$ cat config.mk
export PLATFORM = ihp-sg13g2
export DESIGN_NAME = par_note_player
export DESIGN_NICKNAME = d
export VERILOG_FILES = /design/src/rtl/par_note_defs.sv /design/src/rtl/note_fifo.sv /design/src/rtl/par_note_player.sv
export SDC_FILE = /design/constraint.sdc
export NUM_CORES = 1
export LEC_CHECK = 0
export BUFFER_PORTS_ARGS = -buffer_cell sg13g2_buf_2
export CAP_MARGIN = 10
export CORE_MARGIN = 17
export CORE_UTILIZATION = 25
export CTS_CLUSTER_SIZE = 7
export DETAILED_ROUTE_END_ITERATION = 16
export HOLD_SLACK_MARGIN = 0.12
export PLACE_DENSITY = 0.49
export SYNTH_ARGS = -nofsm -noshare
export SYNTH_HDL_FRONTEND = slang
export SYNTH_SLANG_ARGS = --single-unit
$ cat constraint.sdc
create_clock -name clk -period 2.51 [get_ports clk]
set_input_delay 0.753 -clock clk [delete_from_list [all_inputs] [get_ports clk]]
set_output_delay 0.753 -clock clk [all_outputs]
set_load 0.05 [all_outputs]
$ cat src/rtl/par_note_defs.sv
// Shared definitions for the parallel-bus note player: register map, field
// positions, FSM encoding and note word slicing.
package par_note_defs;

    localparam logic [1:0] REG_NOTE   = 2'd0;
    localparam logic [1:0] REG_STATUS = 2'd1;
    localparam logic [1:0] REG_CTRL   = 2'd2;
    localparam logic [1:0] REG_TICK   = 2'd3;

    localparam int STAT_EMPTY   = 0;
    localparam int STAT_FULL    = 1;
    localparam int STAT_PLAYING = 2;
    localparam int STAT_OVF     = 3;
    localparam int STAT_CNT_LSB = 4;
    localparam int STAT_CNT_W   = 8;

    // STATUS write command bits
    localparam int STAT_FLUSH   = 0;
    localparam int STAT_CLR_OVF = 1;

    localparam int CTRL_EN = 0;

    localparam int NOTE_W   = 32;
    localparam int PERIOD_W = 16;
    localparam int DUR_W    = 16;
    localparam int TICK_W   = 24;

    typedef enum logic [1:0] {
        ST_IDLE = 2'd0,
        ST_LOAD = 2'd1,
        ST_PLAY = 2'd2
    } state_t;

    function automatic logic [PERIOD_W-1:0] note_period(input logic [NOTE_W-1:0] w);
        return w[PERIOD_W-1:0];
    endfunction

    function automatic logic [DUR_W-1:0] note_dur(input logic [NOTE_W-1:0] w);
        return w[NOTE_W-1:NOTE_W-DUR_W];
    endfunction

endpackage

$ cat src/rtl/note_fifo.sv
// Synchronous show-ahead FIFO for note words; a push while full is accepted
// when a pop happens in the same cycle, and flush overrides everything.
module note_fifo #(
    parameter int WIDTH = 32,
    parameter int DEPTH = 8,
    localparam int AW = $clog2(DEPTH),
    localparam int CW = AW + 1
) (
    input  logic             clk,
    input  logic             rst,
    input  logic             push,
    input  logic             pop,
    input  logic             flush,
    input  logic [WIDTH-1:0] din,
    output logic [WIDTH-1:0] dout,
    output logic             full,
    output logic             empty,
    output logic [CW-1:0]    count
);

    logic [WIDTH-1:0] mem [DEPTH];
    logic [AW-1:0]    wr_ptr_reg;
    logic [AW-1:0]    rd_ptr_reg;
    logic [CW-1:0]    count_reg;
    logic             push_ok;
    logic             pop_ok;

    assign full    = (count_reg == CW'(DEPTH));
    assign empty   = (count_reg == '0);
    assign count   = count_reg;
    assign dout    = mem[rd_ptr_reg];
    assign pop_ok  = pop && !empty && !flush;
    assign push_ok = push && (!full || pop_ok) && !flush;

    always_ff @(posedge clk) begin
        if (push_ok) begin
            mem[wr_ptr_reg] <= din;
        end
    end

    always_ff @(posedge clk) begin
        if (rst || flush) begin
            wr_ptr_reg <= '0;
            rd_ptr_reg <= '0;
            count_reg  <= '0;
        end else begin
            if (push_ok) begin
                wr_ptr_reg <= wr_ptr_reg + AW'(1);
            end
            if (pop_ok) begin
                rd_ptr_reg <= rd_ptr_reg + AW'(1);
            end
            case ({push_ok, pop_ok})
                2'b10:   count_reg <= count_reg + CW'(1);
                2'b01:   count_reg <= count_reg - CW'(1);
                default: count_reg <= count_reg;
            endcase
        end
    end

endmodule

$ cat src/rtl/par_note_player.sv
// Parallel-bus note player: register decode, CTRL/TICK, playback FSM and the
// half-period / prescaler / duration counters driving the square-wave output.
module par_note_player
    import par_note_defs::*;
#(
    parameter int DATA_W     = 32,
    parameter int ADDR_W     = 13,
    parameter int FIFO_DEPTH = 8,
    parameter int TICK_RST   = 49999
) (
    input  logic              clk,
    input  logic              rst,
    input  logic [ADDR_W-2:0] par_addr,
    input  logic [DATA_W-1:0] par_wdata,
    input  logic              par_we,
    input  logic              par_re,
    output logic [DATA_W-1:0] par_rdata,
    output logic              snd,
    output logic              playing
);

    localparam int CNT_W = $clog2(FIFO_DEPTH) + 1;

    state_t              state_reg, state_next;
    logic                enable_reg;
    logic [TICK_W-1:0]   tick_reg;
    logic                overflow_reg;
    logic [PERIOD_W-1:0] per_reg, per_next;
    logic [DUR_W-1:0]    dur_reg, dur_next;
    logic [PERIOD_W-1:0] hp_reg, hp_next;
    logic [TICK_W-1:0]   ps_reg, ps_next;
    logic                snd_reg, snd_next;

    logic [1:0]        reg_sel;
    logic              wr_note, wr_status, wr_ctrl, wr_tick;
    logic              flush, clr_ovf, ctrl_off, stop;
    logic              pop, tick, push_drop;
    logic              fifo_full, fifo_empty;
    logic [CNT_W-1:0]  fifo_count;
    logic [NOTE_W-1:0] head;
    logic              unused_bits;

    assign reg_sel     = par_addr[1:0];
    assign wr_note     = par_we && (reg_sel == REG_NOTE);
    assign wr_status   = par_we && (reg_sel == REG_STATUS);
    assign wr_ctrl     = par_we && (reg_sel == REG_CTRL);
    assign wr_tick     = par_we && (reg_sel == REG_TICK);
    assign flush       = wr_status && par_wdata[STAT_FLUSH];
    assign clr_ovf     = wr_status && par_wdata[STAT_CLR_OVF];
    assign ctrl_off    = wr_ctrl && !par_wdata[CTRL_EN];
    // Disabling takes effect on the write cycle itself so the output is quiet next cycle
    assign stop        = flush || ctrl_off || !enable_reg;
    assign push_drop   = wr_note && fifo_full && !pop && !flush;
    assign unused_bits = ^{par_addr, par_wdata};

    assign snd     = snd_reg;
    assign playing = (state_reg != ST_IDLE);

    note_fifo #(
        .WIDTH (NOTE_W),
        .DEPTH (FIFO_DEPTH)
    ) u_fifo (
        .clk   (clk),
        .rst   (rst),
        .push  (wr_note),
        .pop   (pop),
        .flush (flush),
        .din   (par_wdata[NOTE_W-1:0]),
        .dout  (head),
        .full  (fifo_full),
        .empty (fifo_empty),
        .count (fifo_count)
    );

    always_comb begin
        par_rdata = '0;
        if (par_re) begin
            case (reg_sel)
                REG_STATUS: begin
                    par_rdata[STAT_EMPTY]                   = fifo_empty;
                    par_rdata[STAT_FULL]                    = fifo_full;
                    par_rdata[STAT_PLAYING]                 = playing;
                    par_rdata[STAT_OVF]                     = overflow_reg;
                    par_rdata[STAT_CNT_LSB +: STAT_CNT_W]   = STAT_CNT_W'(fifo_count);
                end
                REG_CTRL: par_rdata[CTRL_EN]     = enable_reg;
                REG_TICK: par_rdata[TICK_W-1:0]  = tick_reg;
                default:  par_rdata              = '0;
            endcase
        end
    end

    always_comb begin
        state_next = state_reg;
        per_next   = per_reg;
        dur_next   = dur_reg;
        hp_next    = hp_reg;
        ps_next    = ps_reg;
        snd_next   = snd_reg;
        pop        = 1'b0;
        tick       = (ps_reg == tick_reg);
        case (state_reg)
            ST_IDLE: begin
                snd_next = 1'b0;
                if (!fifo_empty) begin
                    state_next = ST_LOAD;
                end
            end
            ST_LOAD: begin
                pop      = 1'b1;
                per_next = note_period(head);
                dur_next = note_dur(head);
                hp_next  = '0;
                ps_next  = '0;
                snd_next = 1'b0;
                // Zero-length notes are skipped; count still includes the head being popped
                if (note_dur(head) == '0) begin
                    state_next = (fifo_count > CNT_W'(1)) ? ST_LOAD : ST_IDLE;
                end else begin
                    state_next = ST_PLAY;
                end
            end
            ST_PLAY: begin
                if (per_reg != '0) begin
                    if (hp_reg == per_reg - PERIOD_W'(1)) begin
                        hp_next  = '0;
                        snd_next = !snd_reg;
                    end else begin
                        hp_next = hp_reg + PERIOD_W'(1);
                    end
                end else begin
                    snd_next = 1'b0;
                end
                if (tick) begin
                    ps_next  = '0;
                    dur_next = dur_reg - DUR_W'(1);
                    if (dur_reg == DUR_W'(1)) begin
                        state_next = fifo_empty ? ST_IDLE : ST_LOAD;
                        snd_next   = 1'b0;
                    end
                end else begin
                    ps_next = ps_reg + TICK_W'(1);
                end
            end
            default: state_next = ST_IDLE;
        endcase
        if (stop) begin
            state_next = ST_IDLE;
            pop        = 1'b0;
            snd_next   = 1'b0;
        end
    end

    always_ff @(posedge clk) begin
        if (rst) begin
            state_reg    <= ST_IDLE;
            enable_reg   <= 1'b0;
            tick_reg     <= TICK_W'(TICK_RST);
            overflow_reg <= 1'b0;
            per_reg      <= '0;
            dur_reg      <= '0;
            hp_reg       <= '0;
            ps_reg       <= '0;
            snd_reg      <= 1'b0;
        end else begin
            state_reg <= state_next;
            per_reg   <= per_next;
            dur_reg   <= dur_next;
            hp_reg    <= hp_next;
            ps_reg    <= ps_next;
            snd_reg   <= snd_next;
            if (wr_ctrl) begin
                enable_reg <= par_wdata[CTRL_EN];
            end
            if (wr_tick) begin
                tick_reg <= par_wdata[TICK_W-1:0];
            end
            if (push_drop) begin
                overflow_reg <= 1'b1;
            end else if (clr_ovf) begin
                overflow_reg <= 1'b0;
            end
        end
    end

endmodule
$ cat ihp-sg13g2_excerpts/config.mk
# Some lines of ihp-sg13g2/config.mk
# A value set with ?= is a default, which the design's own settings replace.
export DONT_USE_CELLS += \
sg13g2_lgcp_1 \
sg13g2_sighold \
sg13g2_slgcp_1 \
sg13g2_dfrbp_2
export CORE_MARGIN ?= 17.5
export PLACE_DENSITY ?= 0.65
export MIN_ROUTING_LAYER    ?= Metal2
export MAX_ROUTING_LAYER    ?= Metal5
$ cat ihp-sg13g2_excerpts/tech.lef
# Some lines of ihp-sg13g2/lef/sg13g2_tech.lef
LAYER Metal1
  TYPE ROUTING ;
  DIRECTION HORIZONTAL ;
  PITCH 0.42 ;
  WIDTH 0.16 ;
END Metal1
LAYER Metal2
  TYPE ROUTING ;
  DIRECTION VERTICAL ;
  PITCH 0.48 ;
  WIDTH 0.20 ;
END Metal2
LAYER Metal3
  TYPE ROUTING ;
  DIRECTION HORIZONTAL ;
  PITCH 0.42 ;
  WIDTH 0.20 ;
END Metal3
LAYER Metal4
  TYPE ROUTING ;
  DIRECTION VERTICAL ;
  PITCH 0.48 ;
  WIDTH 0.20 ;
END Metal4
LAYER Metal5
  TYPE ROUTING ;
  DIRECTION HORIZONTAL ;
  PITCH 0.42 ;
  WIDTH 0.20 ;
END Metal5
# Some lines of ihp-sg13g2/lef/sg13g2_stdcell.lef
SITE CoreSite
  CLASS CORE ;
  SIZE 0.48 BY 3.78 ;
END CoreSite
$ cat ihp-sg13g2_excerpts/setRC.tcl
# Some lines of ihp-sg13g2/setRC.tcl
# kohm/um and pF/um, for estimates until the routed wires are extracted.
set_layer_rc -layer Metal2 -resistance 2.53519E-03 -capacitance 1.69121E-04
set_layer_rc -layer Metal3 -resistance 1.54329E-03 -capacitance 1.82832E-04
set_layer_rc -layer Metal4 -resistance 6.31424E-04 -capacitance 1.66454E-04
set_layer_rc -layer Metal5 -resistance 6.84051E-04 -capacitance 8.57431E-05
set_wire_rc -signal -resistance 2.07259E-03 -capacitance 1.73072E-04
set_wire_rc -clock -resistance 2.48603E-03 -capacitance 1.44812E-04
$ cat ihp-sg13g2_excerpts/cells.lib
/* Parts of the Liberty data used for synthesis and timing (excerpt, values as in the source). It
   holds, for a selection of cell families, the type with the most instances after synthesis of the
   first run. It also covers part of the worst setup path after layout of the first run. Some of
   that path's arcs have their delay table, with only the index points near the path's slews and
   loads. Everything else is left out. */
/* ihp-sg13g2/lib/sg13g2_stdcell_typ_1p20V_25C.lib */
library (sg13g2_stdcell_typ_1p20V_25C) {
  delay_model : table_lookup;
  capacitive_load_unit (1,pf);
  leakage_power_unit : "1pW";
  time_unit : "1ns";
  voltage_unit : "1V";
  nom_temperature : 25;
  nom_voltage : 1.2;
  operating_conditions (sg13g2_stdcell_typ_1p20V_25C) {
    process : 1;
    temperature : 25;
    voltage : 1.2;
  }
  lu_table_template (TIMING_DELAY_7x7ds1) {
    variable_1 : input_net_transition;
    variable_2 : total_output_net_capacitance;
  }
  cell (sg13g2_and2_1) {
    area : 9.072;
    pin (X) {
      direction : "output";
      function : "(A*B)";
      timing () {
        related_pin : "B";
        timing_sense : positive_unate;
        timing_type : combinational;
        cell_rise (TIMING_DELAY_7x7ds1) {
          index_1 ("0.0186, 0.0966, 0.174, 0.3294");
          index_2 ("0.001, 0.0234");
          values ( \
            "0.0708644, 0.139707", \
            "0.101782, 0.171414", \
            "0.12286, 0.19369", \
            "0.153264, 0.226618" \
          );
        }
      }
    }
    pin (A) {
      direction : "input";
      capacitance : 0.00254256;
      rise_capacitance : 0.00254437;
      fall_capacitance : 0.00254074;
    }
    pin (B) {
      direction : "input";
      capacitance : 0.00253612;
      rise_capacitance : 0.0025895;
      fall_capacitance : 0.00248274;
    }
  }
  cell (sg13g2_buf_1) {
    area : 7.2576;
    cell_leakage_power : 110.317;
    pin (X) {
      direction : "output";
      function : "A";
      timing () {
        related_pin : "A";
        timing_sense : positive_unate;
        timing_type : combinational;
        cell_rise (TIMING_DELAY_7x7ds1) {
          index_1 ("0.0186, 0.0966");
          index_2 ("0.0234, 0.039");
          values ( \
            "0.115315, 0.158891", \
            "0.149228, 0.192875" \
          );
        }
      }
    }
    pin (A) {
      direction : "input";
      capacitance : 0.00226339;
      rise_capacitance : 0.00229273;
      fall_capacitance : 0.00223405;
    }
  }
  cell (sg13g2_buf_2) {
    area : 9.072;
    pin (X) {
      direction : "output";
      function : "A";
      timing () {
        related_pin : "A";
        timing_sense : positive_unate;
        timing_type : combinational;
        cell_rise (TIMING_DELAY_7x7ds1) {
          index_1 ("0.0186, 0.0966");
          index_2 ("0.001, 0.0468, 0.078");
          values ( \
            "0.0560683, 0.126202, 0.169967", \
            "0.0935084, 0.164723, 0.20844" \
          );
        }
      }
    }
    pin (A) {
      direction : "input";
      capacitance : 0.00261926;
      rise_capacitance : 0.002663;
      fall_capacitance : 0.00257552;
    }
  }
  cell (sg13g2_dfrbpq_1) {
    area : 48.9888;
    cell_leakage_power : 510.516;
    pin (Q) {
      direction : "output";
      function : "IQ";
    }
    pin (CLK) {
      direction : "input";
      capacitance : 0.00276968;
      rise_capacitance : 0.00296935;
      fall_capacitance : 0.00253673;
    }
    pin (D) {
      direction : "input";
      capacitance : 0.00141962;
      rise_capacitance : 0.00140953;
      fall_capacitance : 0.00142972;
    }
    pin (RESET_B) {
      direction : "input";
      capacitance : 0.00508666;
      rise_capacitance : 0.00509659;
      fall_capacitance : 0.00507838;
    }
    ff (IQ,IQN) {
      clear : "RESET_B'";
      clocked_on : "CLK";
      next_state : "D";
    }
  }
  cell (sg13g2_inv_2) {
    area : 7.2576;
    pin (Y) {
      direction : "output";
      function : "!(A)";
      timing () {
        related_pin : "A";
        timing_sense : negative_unate;
        timing_type : combinational;
        cell_fall (TIMING_DELAY_7x7ds1) {
          index_1 ("0.0966, 0.174");
          index_2 ("0.001, 0.0468");
          values ( \
            "0.0342181, 0.117249", \
            "0.0429622, 0.15119" \
          );
        }
      }
    }
    pin (A) {
      direction : "input";
      capacitance : 0.00567488;
      rise_capacitance : 0.0057764;
      fall_capacitance : 0.00557335;
    }
  }
  cell (sg13g2_mux2_1) {
    area : 18.144;
    cell_leakage_power : 246.339;
    pin (X) {
      direction : "output";
      function : "(!S*A0)+(S*A1)";
    }
    pin (A0) {
      direction : "input";
      capacitance : 0.00278055;
      rise_capacitance : 0.00282301;
      fall_capacitance : 0.00273808;
    }
    pin (A1) {
      direction : "input";
      capacitance : 0.00288461;
      rise_capacitance : 0.0029269;
      fall_capacitance : 0.00284232;
    }
    pin (S) {
      direction : "input";
      capacitance : 0.00505031;
      rise_capacitance : 0.00509659;
      fall_capacitance : 0.00500403;
    }
  }
  cell (sg13g2_nand2_1) {
    area : 7.2576;
    cell_leakage_power : 81.2456;
    pin (Y) {
      direction : "output";
      function : "!(A*B)";
    }
    pin (A) {
      direction : "input";
      capacitance : 0.00288593;
      rise_capacitance : 0.00292764;
      fall_capacitance : 0.00284422;
    }
    pin (B) {
      direction : "input";
      capacitance : 0.00297812;
      rise_capacitance : 0.00309603;
      fall_capacitance : 0.0028602;
    }
  }
  cell (sg13g2_nor2_1) {
    area : 7.2576;
    cell_leakage_power : 82.9235;
    pin (Y) {
      direction : "output";
      function : "!(A+B)";
      timing () {
        related_pin : "A";
        timing_sense : negative_unate;
        timing_type : combinational;
        cell_rise (TIMING_DELAY_7x7ds1) {
          index_1 ("0.0186, 0.0966");
          index_2 ("0.001, 0.0234");
          values ( \
            "0.0419479, 0.172917", \
            "0.0656106, 0.20404" \
          );
        }
      }
    }
    pin (A) {
      direction : "input";
      capacitance : 0.00304068;
      rise_capacitance : 0.00301218;
      fall_capacitance : 0.00306918;
    }
    pin (B) {
      direction : "input";
      capacitance : 0.00291906;
      rise_capacitance : 0.00299277;
      fall_capacitance : 0.00284534;
    }
  }
}
# Cells and area after synthesis of the first run, for the excerpt's cell types
# synth_cell_usage
cell_type	n	total_area_um2
dfrbpq_1	370	18125.9
mux2_1	294	5334.3
buf_1	121	878.2
nor2_1	103	747.5
nand2_1	90	653.2
buf_2	49	444.5
and2_1	28	254.0
inv_2	1	7.3
types not in the excerpt (34)	577	8557.8
total	1633	35002.7

# Slew, load and delay along the final worst setup path of the first run
# Loads are pin plus wire capacitance. Wire resistance can move a delay away from a plain table lookup.
# layout_path_start
path_kind	input-to-output
input_arrival_ns	0.7530
# layout_arcs
cell_type	arc	edge_in_out	wire_delay_in_ns	input_slew_ns	load_cap_pF	arc_delay_ns
buf_2	A -> X	rise -> rise	0.0014	0.0028	0.0466	0.1174
inv_2	A -> Y	rise -> fall	0.0008	0.1019	0.0259	0.0806
nor2_1	A -> Y	fall -> rise	0.0005	0.0615	0.0115	0.1182
buf_8	A -> X	rise -> rise	0.0002	0.1141	0.0367	0.1132
buf_1	A -> X	rise -> rise	0.0011	0.0347	0.0261	0.1298
and2_1	B -> X	rise -> rise	0.0002	0.1124	0.0039	0.1152
buf_2	A -> X	rise -> rise	0.0000	0.0315	0.0544	0.1426
# layout_path_end
arrival_ns	1.5752
required_time_ns	1.7570
path_slack_ns	0.1818

==> results of run 1 <==
[worst reg2reg max path: cells and delay by family (launching register included)]
| kind | cells | stage delay (ns) |
|---|---|---|
| simple gates | 3 | 0.59 |
| buf+inv | 3 | 0.54 |
| compound gates | 3 | 0.39 |
| flops | 1 | 0.24 |
| xor+xnor | 1 | 0.13 |
[per-stage QoR]
| step | cells | worst slack (ns) | power (mW) | cell area [sq um] | hold WS (ns) |
|---|---|---|---|---|---|
| 2_1_floorplan | 2009 | 0.1902 | 9.038 | 37730 | 0.2802 |
| 3_3_place_gp | 2007 | 0.01599 | 9.256 | 37270 | 0.3004 |
| 3_5_place_dp | 2007 | -0.01162 | 9.267 | 37270 | 0.3092 |
| 4_1_cts | 2073 | 0.1492 | 14.92 | 40220 | 0.3172 |
| 5_1_grt | 2073 | 0.05589 | 15.23 | 40220 | 0.3238 |
| 6_report | 2074 | 0.1818 | 14.84 | 40230 | 0.3132 |
[final cells by class]
class / count / area, sq um / area share
tie cells: 378 / 2743 / 0.06820
multi-input cells: 1017 / 14270 / 0.3548
flip-flops and latches: 370 / 18130 / 0.4506
inverters: 22 / 127.0 / 0.003157
clock inverters: 1 / 5.443 / 0.0001353
repair buffers: 220 / 1998 / 0.04966
clock buffers: 65 / 2948 / 0.07330
diodes: 1 / 5.443 / 0.0001353
[metal layers]
layer   global-route usage  share of wire
Metal5                   0        0.00060
Metal2              0.1100           0.47
Metal3              0.1014           0.52
Metal4                   0          0.011
[power by group through the flow]
stage	combinational [mW]	sequential [mW]	clock (mW)
finish	0.764	8.43	5.64
CTS	0.773	8.44	5.71
global placement	0.763	8.49	0
detailed placement	0.768	8.50	0
global route	0.852	8.45	5.93
floorplan	0.583	8.45	0
[worst paths after layout]
| path | endpoint | cells after the start | slack (ns) |
|---|---|---|---|
| setup / recovery | par_rdata[18] | 7 | 0.18 |
| hold / removal | u_fifo.mem[0][12]$_DFFE_PP_ | 1 | 0.31 |
| setup reg to reg | ps_reg[5]$_SDFFE_PP0P_ | 10 | 0.49 |
| hold reg to reg | u_fifo.mem[0][12]$_DFFE_PP_ | 1 | 0.31 |
[kinds of logic after synthesis]
family / count (synthesis) / share of synthesized area
AND/OR/NAND/NOR: 439 / 0.1134
flip-flops: 370 / 0.5178
multiplexers: 364 / 0.2255
buffers and inverters: 244 / 0.07402
AO/OA/AOI/OAI: 155 / 0.04440
XOR/XNOR: 59 / 0.02447
other: 2 / 0.0004147
[cell usage in the layout (no fill, tap or decap), types with 21 or more instances in the layout]
cell and n:
tiehi 370, buf_16 65, nor3_1 37, o21ai_1 36, inv_1 21, dfrbpq_1 370
xnor2_1 38, a21oi_1 74, mux2_1 294, mux4_1 64, buf_2 96, nand2_1 90
xor2_1 21, nand3_1 42, nand4_1 28, buf_1 104, nor2_1 103, and2_1 28
==> results_dict.tcl, run 1 <==
set metrics [dict create \
    clockBufferDepth 3 \
    ys_ff_latch 370 \
    p_int_mw 12.48 \
    grt_max_degree 9 \
    route.detailed.wl_per_inst_um 32.69 \
    maxCapViolations 0 \
    cp_num_buf_inv 5 \
    drv_fanout 0 \
    cts_setup_buffers 0 \
    crit_start "par_addr[1]" \
    path_max_fanout 8 \
    final_util 0.2908 \
    skew_ns 0.008017 \
    syn_inst 1633 \
    cp_cell_sequence "buf_2 > inv_2 > nor2_1 > buf_8 > buf_1 > and2_1 > buf_2" \
    cpMaxStageDelayCell "buf_2" \
    clkSlewWorstSetupHoldPaths_ns 0.02 \
    cpLargestDelayFamily "buffers and inverters" \
    synth_common_cells "dfrbpq_1, mux2_1, buf_1, nor2_1, nand2_1" \
    combPwrFrac 0.052 \
    ir_worst_vdd_mv 7.435 \
    leakagePower_nw 6354 \
    ys_types 42 \
    antenna_found_initial 3 \
    hold_viol 0 \
    tapCellCount 0 \
    insertion_delay_ns 0.29 \
    gp_routability_congestion 0.4722 \
    largest_register_ffs 256 \
    p_clk_frac 0.380 \
    synth_largest_area_cell "dfrbpq_1" \
    grt_usage 0.05281 \
    drt_pass1_iterations 4 \
    die-area_sq_um 166600 \
    numClockSinks 370 \
    core_area_sq_um 138300 \
    switching_share 0.1587 \
    synth.top_cells.by_area "dfrbpq_1, mux2_1, mux4_1" \
    pwr_density_cell_nw_per_um2 368.9 \
    critical_path.startpoint_type "input port" \
    hold_start "u_fifo.mem[0][12]$_DFFE_PP_" \
    ctsHoldBuffers 0 \
    route.detailed.drc 0 \
    seqPwrFrac 0.568 \
    boundaryPins 82 \
    max_clock_freq_ghz 0.4295 \
    htreeDepth 3 \
    rsz0062_at_grt "no" \
    avgSynthCellArea_sq_um 21.44 \
    maxSlewHeadroom 0.8176 \
    via_count 12250 \
    r2r_start "ps_reg[3]$_SDFFE_PP0P_" \
    drtAntennaViolNets 0 \
    cts_buffers 62 \
    required_ns 1.76 \
    syn-cell-area_sq_um 35000 \
    final_layout_size_suffix_gt1_frac 0.1013 \
    die_x_um 408.2 \
    synth_top_area_frac 0.5178 \
    wl_metal4_um 717 \
    finalSetupViolations 0 \
    wirelength_mm 67.79 \
    fp.dieH_um 408.2 \
    grt_overflow 0 \
    worst_path_most_repeated_cell "buf_2" \
    root_buffer "buf_16" \
    yosysWarnings 1 \
    arrival_ns 1.58 \
    grt_pass1_wl_mm 101.5 \
    nNetsFinal 2119 \
    dpl.hpwl_mm 52.17 \
    ctsResizeCount 0 \
    metal3_length_mm 35.47 \
    crit_path_end_kind "output pin" \
    area_delta_synth_final_pct 14.92 \
    status "finished, final reports clean" \
    switching_power_mw 2.355 \
    portBuffers 63 \
    ys.flop_type "dfrbpq_1" \
    fill_cells 9032 \
    drtIter0Drc 436 \
    cts_tree "done" \
    synth-seq-area-share 0.5178 \
    worstMarginPinSlew_ns 0.4575 \
    slowest_delay_ns 0.14 \
    viasPerCell 5.908 \
    start_util 0.2530 \
    hold_path.class "flip-flop to flip-flop" \
    period_minus_slack_ns 2.328 \
    wl_metal2_mm 31.56 \
    fin_crit_sh 0.9276 \
    drv_slew 0 \
    synthMostInstantiatedCell "dfrbpq_1" \
    grt_pass1_vias 13520 \
    tns_ns 0 \
    criticalPathCategory "input port to output pin" \
    rows 98 \
]
Power figures use the tool's default switching activity.
==> inputs of run 2 (changes only) <==
- RECOVER_POWER: not set -> 25
==> results_dict.tcl, run 2 (synthesis gave the netlist of run 1 again) <==
set metrics [dict create \
    status "finished, final reports clean" \
    tns_ns 0 \
    r2r_start "per_reg[1]$_SDFFE_PP0P_" \
    route.detailed.drc 0 \
    cpLargestDelayFamily "buffers and inverters" \
    dp_slack_ns -0.01162 \
    maxCapViolations 0 \
    cp_cell_sequence "buf_2 > inv_2 > nor2_1 > buf_8 > buf_1 > and2_1 > buf_2" \
    cts_setup_buffers 0 \
    insertion_delay_ns 0.29 \
    final_util 0.2903 \
    ctsHoldBuffers 0 \
    ir_worst_vdd_mv 6.105 \
    dpl.hpwl_mm 52.17 \
    nNetsFinal 2119 \
    hold-worst-slack_ns 0.3126 \
    cp_num_buf_inv 5 \
    antenna_found_initial 3 \
    htreeDepth 3 \
    drv_slew 0 \
    die_x_um 408.2 \
    route.detailed.wl_per_inst_um 32.71 \
    fp.dieH_um 408.2 \
    seqPwrFrac 0.568 \
    crit_path_end_kind "output pin" \
    maxSlewHeadroom 0.8168 \
    final_layout_size_suffix_gt1_frac 0.09407 \
    leakagePower_nw 6355 \
    period_minus_slack_ns 2.333 \
    core_area_sq_um 138300 \
    hold_start "snd$_SDFFE_PP0P_" \
    grt_pass1_wl_mm 101.5 \
    grt_usage 0.05281 \
    numClockSinks 370 \
    skew_ns 0.008039 \
    critical_path.startpoint_type "input port" \
    arrival_ns 1.58 \
    cpMaxStageDelayCell "buf_2" \
    portBuffers 63 \
    start_util 0.2530 \
    fin_crit_sh 0.9293 \
    drtAntennaViolNets 0 \
    finalSetupViolations 0 \
    switching_share 0.1587 \
    required_ns 1.76 \
    worstRegToRegCells 8 \
    holdPathStages 2 \
    final_cell_mix "dfrbpq_1, tiehi, mux2_1, buf_1, nor2_1" \
    grt_overflow 0 \
    drv_fanout 0 \
    rsz0062_at_grt "no" \
    ctsResizeCount 0 \
    worstMarginPinSlew_ns 0.4593 \
    cts_buffers 62 \
    grt_max_degree 9 \
    setup_slack_ns 0.1774 \
    area_delta_synth_final_pct 14.72 \
    grt_pass1_vias 13520 \
    viasPerCell 5.899 \
    gp_routability_congestion 0.4722 \
    drt_pass1_iterations 4 \
    slowest_delay_ns 0.14 \
    boundaryPins 82 \
    switching_power_mw 2.356 \
    tapCellCount 0 \
    hold_path.class "flip-flop to flip-flop" \
    max_clock_freq_ghz 0.4287 \
    clockBufferDepth 3 \
    worst_path_most_repeated_cell "buf_2" \
    criticalPathCategory "input port to output pin" \
    p_clk_frac 0.380 \
    rr_endpoint "hp_reg[8]$_SDFFE_PP0P_" \
    path_max_fanout 8 \
    hold_viol 0 \
    wirelength_mm 67.84 \
    rrSetupSlack_ns 0.36 \
    drtIter0Drc 464 \
    via_count 12230 \
    root_buffer "buf_16" \
    pwr_density_cell_nw_per_um2 369.6 \
    rows 98 \
    largest_register_ffs 256 \
    combPwrFrac 0.051 \
    p_int_mw 12.48 \
    die-area_sq_um 166600 \
    cts_tree "done" \
    min_to "snd$_SDFFE_PP0P_" \
    clkSlewWorstSetupHoldPaths_ns 0.02 \
]
run 2: cell count changes in the layout (fill, tap and decap cells not counted):
cell | previous run | this run
buf_1 | 104 | 115
buf_2 | 96 | 89
buf_4 | 11 | 7
a21oi_1 | 74 | 75
a21oi_2 | 2 | 1
nor2_1 | 103 | 104
nor2_2 | 12 | 11
nor3_1 | 37 | 38
nor3_2 | 2 | 1
nor4_1 | 16 | 17
nor4_2 | 3 | 2
run 2: worst register-to-register path, delay by kind of cell, from the launching register on:
kind / cells / stage delay, ns
compound gates: 1 / 0.09
simple gates: 5 / 1.22
flops: 1 / 0.25
mux: 1 / 0.24
buf+inv: 1 / 0.22
run 2: metal layers:
metal	vias to the layer above	routed length [um]	global-route usage
Metal1	6550	-	-
Metal2	5573	31490	0.1100
Metal3	105	35520	0.1014
Metal4	6	784	0
Metal5	-	40	0
run 2: how the worst max path moves through the flow:
| stage | from | to | slack [ns] | depth (start not counted) |
|---|---|---|---|---|
| floorplan | par_addr[0] | par_rdata[13] | 0.19 | 7 |
| global placement | par_addr[0] | u_fifo.mem[4][29]$_DFFE_PP_ | 0.02 | 10 |
| detailed placement | par_addr[0] | u_fifo.mem[4][8]$_DFFE_PP_ | -0.01 | 10 |
| CTS | par_addr[1] | par_rdata[18] | 0.15 | 7 |
| global route | par_addr[1] | par_rdata[23] | 0.05 | 7 |
| finish | par_addr[1] | par_rdata[18] | 0.18 | 7 |
run 2: power groups by stage:
stage	combinational [mW]	clock [mW]	sequential, mW
2_1_floorplan	0.583	0	8.45
3_3_place_gp	0.763	0	8.49
3_5_place_dp	0.768	0	8.50
4_1_cts	0.773	5.71	8.44
5_1_grt	0.851	5.93	8.45
6_report	0.764	5.64	8.43
run 2: final cells by class:
type                            count  area [sq um]
Inverter                           22         127.0
Tie cell                          378          2743
Fill cell                        9044         98180
Timing Repair Buffer              220          1956
Antenna cell                        1         5.443
Sequential cell                   370         18130
Clock inverter                      1         5.443
Clock buffer                       65          2948
Multi-Input combinational cell   1017         14240
run 2: through the flow:
stage	power [mW]	area, sq um	std cells
after floorplan	9.038	37730	2009
after global placement	9.256	37270	2007
after detailed placement	9.267	37270	2007
after CTS	14.92	40220	2073
after global routing	15.23	40160	2074
final	14.84	40160	2074
==> inputs of run 3 (changes only) <==
- CELL_PAD_IN_SITES_DETAIL_PLACEMENT: not set -> 1
- CELL_PAD_IN_SITES_GLOBAL_PLACEMENT: not set -> 2
- PLACE_DENSITY: 0.49 -> 0.59
==> results_dict.tcl, run 3 (synthesis gave the netlist of run 1 again) <==
set metrics [dict create \
    grt_overflow 0 \
    critical_path.startpoint_type "input port" \
    max_clock_freq_ghz 0.4215 \
    antenna_cells 0 \
    ir_worst_vdd_mv 5.555 \
    finalSetupViolations 0 \
    ctsHoldBuffers 0 \
    crit_path_end_kind "output pin" \
    drv_fanout 0 \
    required_ns 1.76 \
    maxCapViolations 0 \
    grt_pass1_wl_mm 108.8 \
    insertion_delay_ns 0.30 \
    cp_cell_sequence "buf_2 > buf_1 > buf_1 > nand2_1 > a21oi_1 > buf_2" \
    period_minus_slack_ns 2.373 \
    tns_ns 0 \
    dpl.hpwl_mm 55.62 \
    area_delta_synth_final_pct 14.82 \
    drtIter0Drc 468 \
    grt_max_degree 9 \
    start_util 0.2530 \
    rrSetupSlack_ns 0.31 \
    cts_setup_buffers 0 \
    via_count 12420 \
    root_buffer "buf_16" \
    worstMarginPinSlew_ns 0.4765 \
    drtAntennaViolNets 0 \
    cts_tree "done" \
    drt_pass1_iterations 4 \
    ctsResizeCount 0 \
    skew_ns 0.01179 \
    htreeDepth 3 \
    cts_buffers 62 \
    core_area_sq_um 138300 \
    boundaryPins 82 \
    largest_register_ffs 256 \
    wirelength_mm 72.95 \
    viasPerCell 5.947 \
    status "finished, final reports clean" \
    hold_viol 0 \
    antenna_found_initial 1 \
    rows 98 \
    die-area_sq_um 166600 \
    drv_slew 0 \
    cpMaxStageDelayCell "buf_2" \
    slowest_delay_ns 0.20 \
    cpLargestDelayFamily "buffers and inverters" \
    fill_cells 9571 \
    pwr_density_cell_nw_per_um2 370.8 \
    route.detailed.wl_per_inst_um 34.94 \
    maxSlewHeadroom 0.8100 \
    dpl_cell_area_sq_um 37330 \
    grt_usage 0.05708 \
    nNetsFinal 2134 \
    final_area_sq_um 40190 \
    final_layout_size_suffix_gt1_frac 0.09052 \
    portBuffers 63 \
    rsz0062_at_grt "no" \
    path_max_fanout 7 \
    seqCellArea_sq_um 18130 \
    grt_pass1_vias 14040 \
    fp.dieH_um 408.2 \
    hold_path.class "flip-flop to flip-flop" \
    die_x_um 408.2 \
    fin_crit_sh 0.9453 \
    clockBufferDepth 3 \
    clkSlewWorstSetupHoldPaths_ns 0.02 \
    numClockSinks 370 \
    gp_routability_congestion 0.4612 \
    criticalPathCategory "input port to output pin" \
    tapCellCount 0 \
    leakagePower_nw 6191 \
    final_cell_mix "dfrbpq_1, tiehi, mux2_1, buf_1, nor2_1" \
    multi_input_area_sq_um 14250 \
    cp_num_buf_inv 4 \
    arrival_ns 1.62 \
    route.detailed.drc 0 \
]
==> run 3: worst paths after layout <==
| path | end | cells after the start | startpoint |
|---|---|---|---|
| min | dur_reg[7]$_SDFFE_PP0P_ | 2 | dur_reg[7]$_SDFFE_PP0P_ |
| max reg2reg | state_reg[0]$_SDFFE_PP0P_ | 9 | flip-flop |
| max | par_rdata[6] | 6 | par_addr[1] |
| min reg2reg | dur_reg[7]$_SDFFE_PP0P_ | 2 | dur_reg[7]$_SDFFE_PP0P_ |
==> run 3: where the power goes <==
part	total (mW)	internal (mW)	switching, mW
Combinational	0.756	0.385	0.371
Clock	5.71	3.76	1.95
Sequential	8.43	8.33	0.0990
==> run 3: worst min-delay path, stage by stage, from the launching register on <==
cell	delay [ns]
dfrbpq_1	0.17
o21ai_1	0.04
a21oi_1	0.05
==> run 3: per-layer routing <==
metal	share of wire	vias up	wire, um	GRT usage
Metal2	0.50	5734	36660	0.1272
Metal5	0.00021	-	15	0
Metal3	0.49	70	35920	0.1029
Metal1	-	6609	-	-
Metal4	0.0049	4	359	0
==> run 3: layout make-up <==
cell class,instances,area share
clock buffers,65,0.07336
clock inverters,1,0.0001354
inverters,22,0.003115
multi-input cells,1017,0.3546
flip-flops and latches,370,0.4510
tie cells,378,0.06826
repair buffers,235,0.04952
==> run 3: through the flow <==
step / setup WS [ns] / instances / hold slack [ns] / utilization / total power, mW
2_1_floorplan: 0.1902 / 2009 / 0.2802 / - / 9.038
3_3_place_gp: 0.06193 / 2022 / 0.3069 / 0.2699 / 9.255
3_5_place_dp: 0.04740 / 2022 / 0.3084 / 0.2699 / 9.268
4_1_cts: 0.1359 / 2088 / 0.3157 / 0.2912 / 15.00
5_1_grt: 0.03946 / 2088 / 0.3234 / 0.2905 / 15.31
6_report: 0.1373 / 2088 / 0.3094 / 0.2905 / 14.90
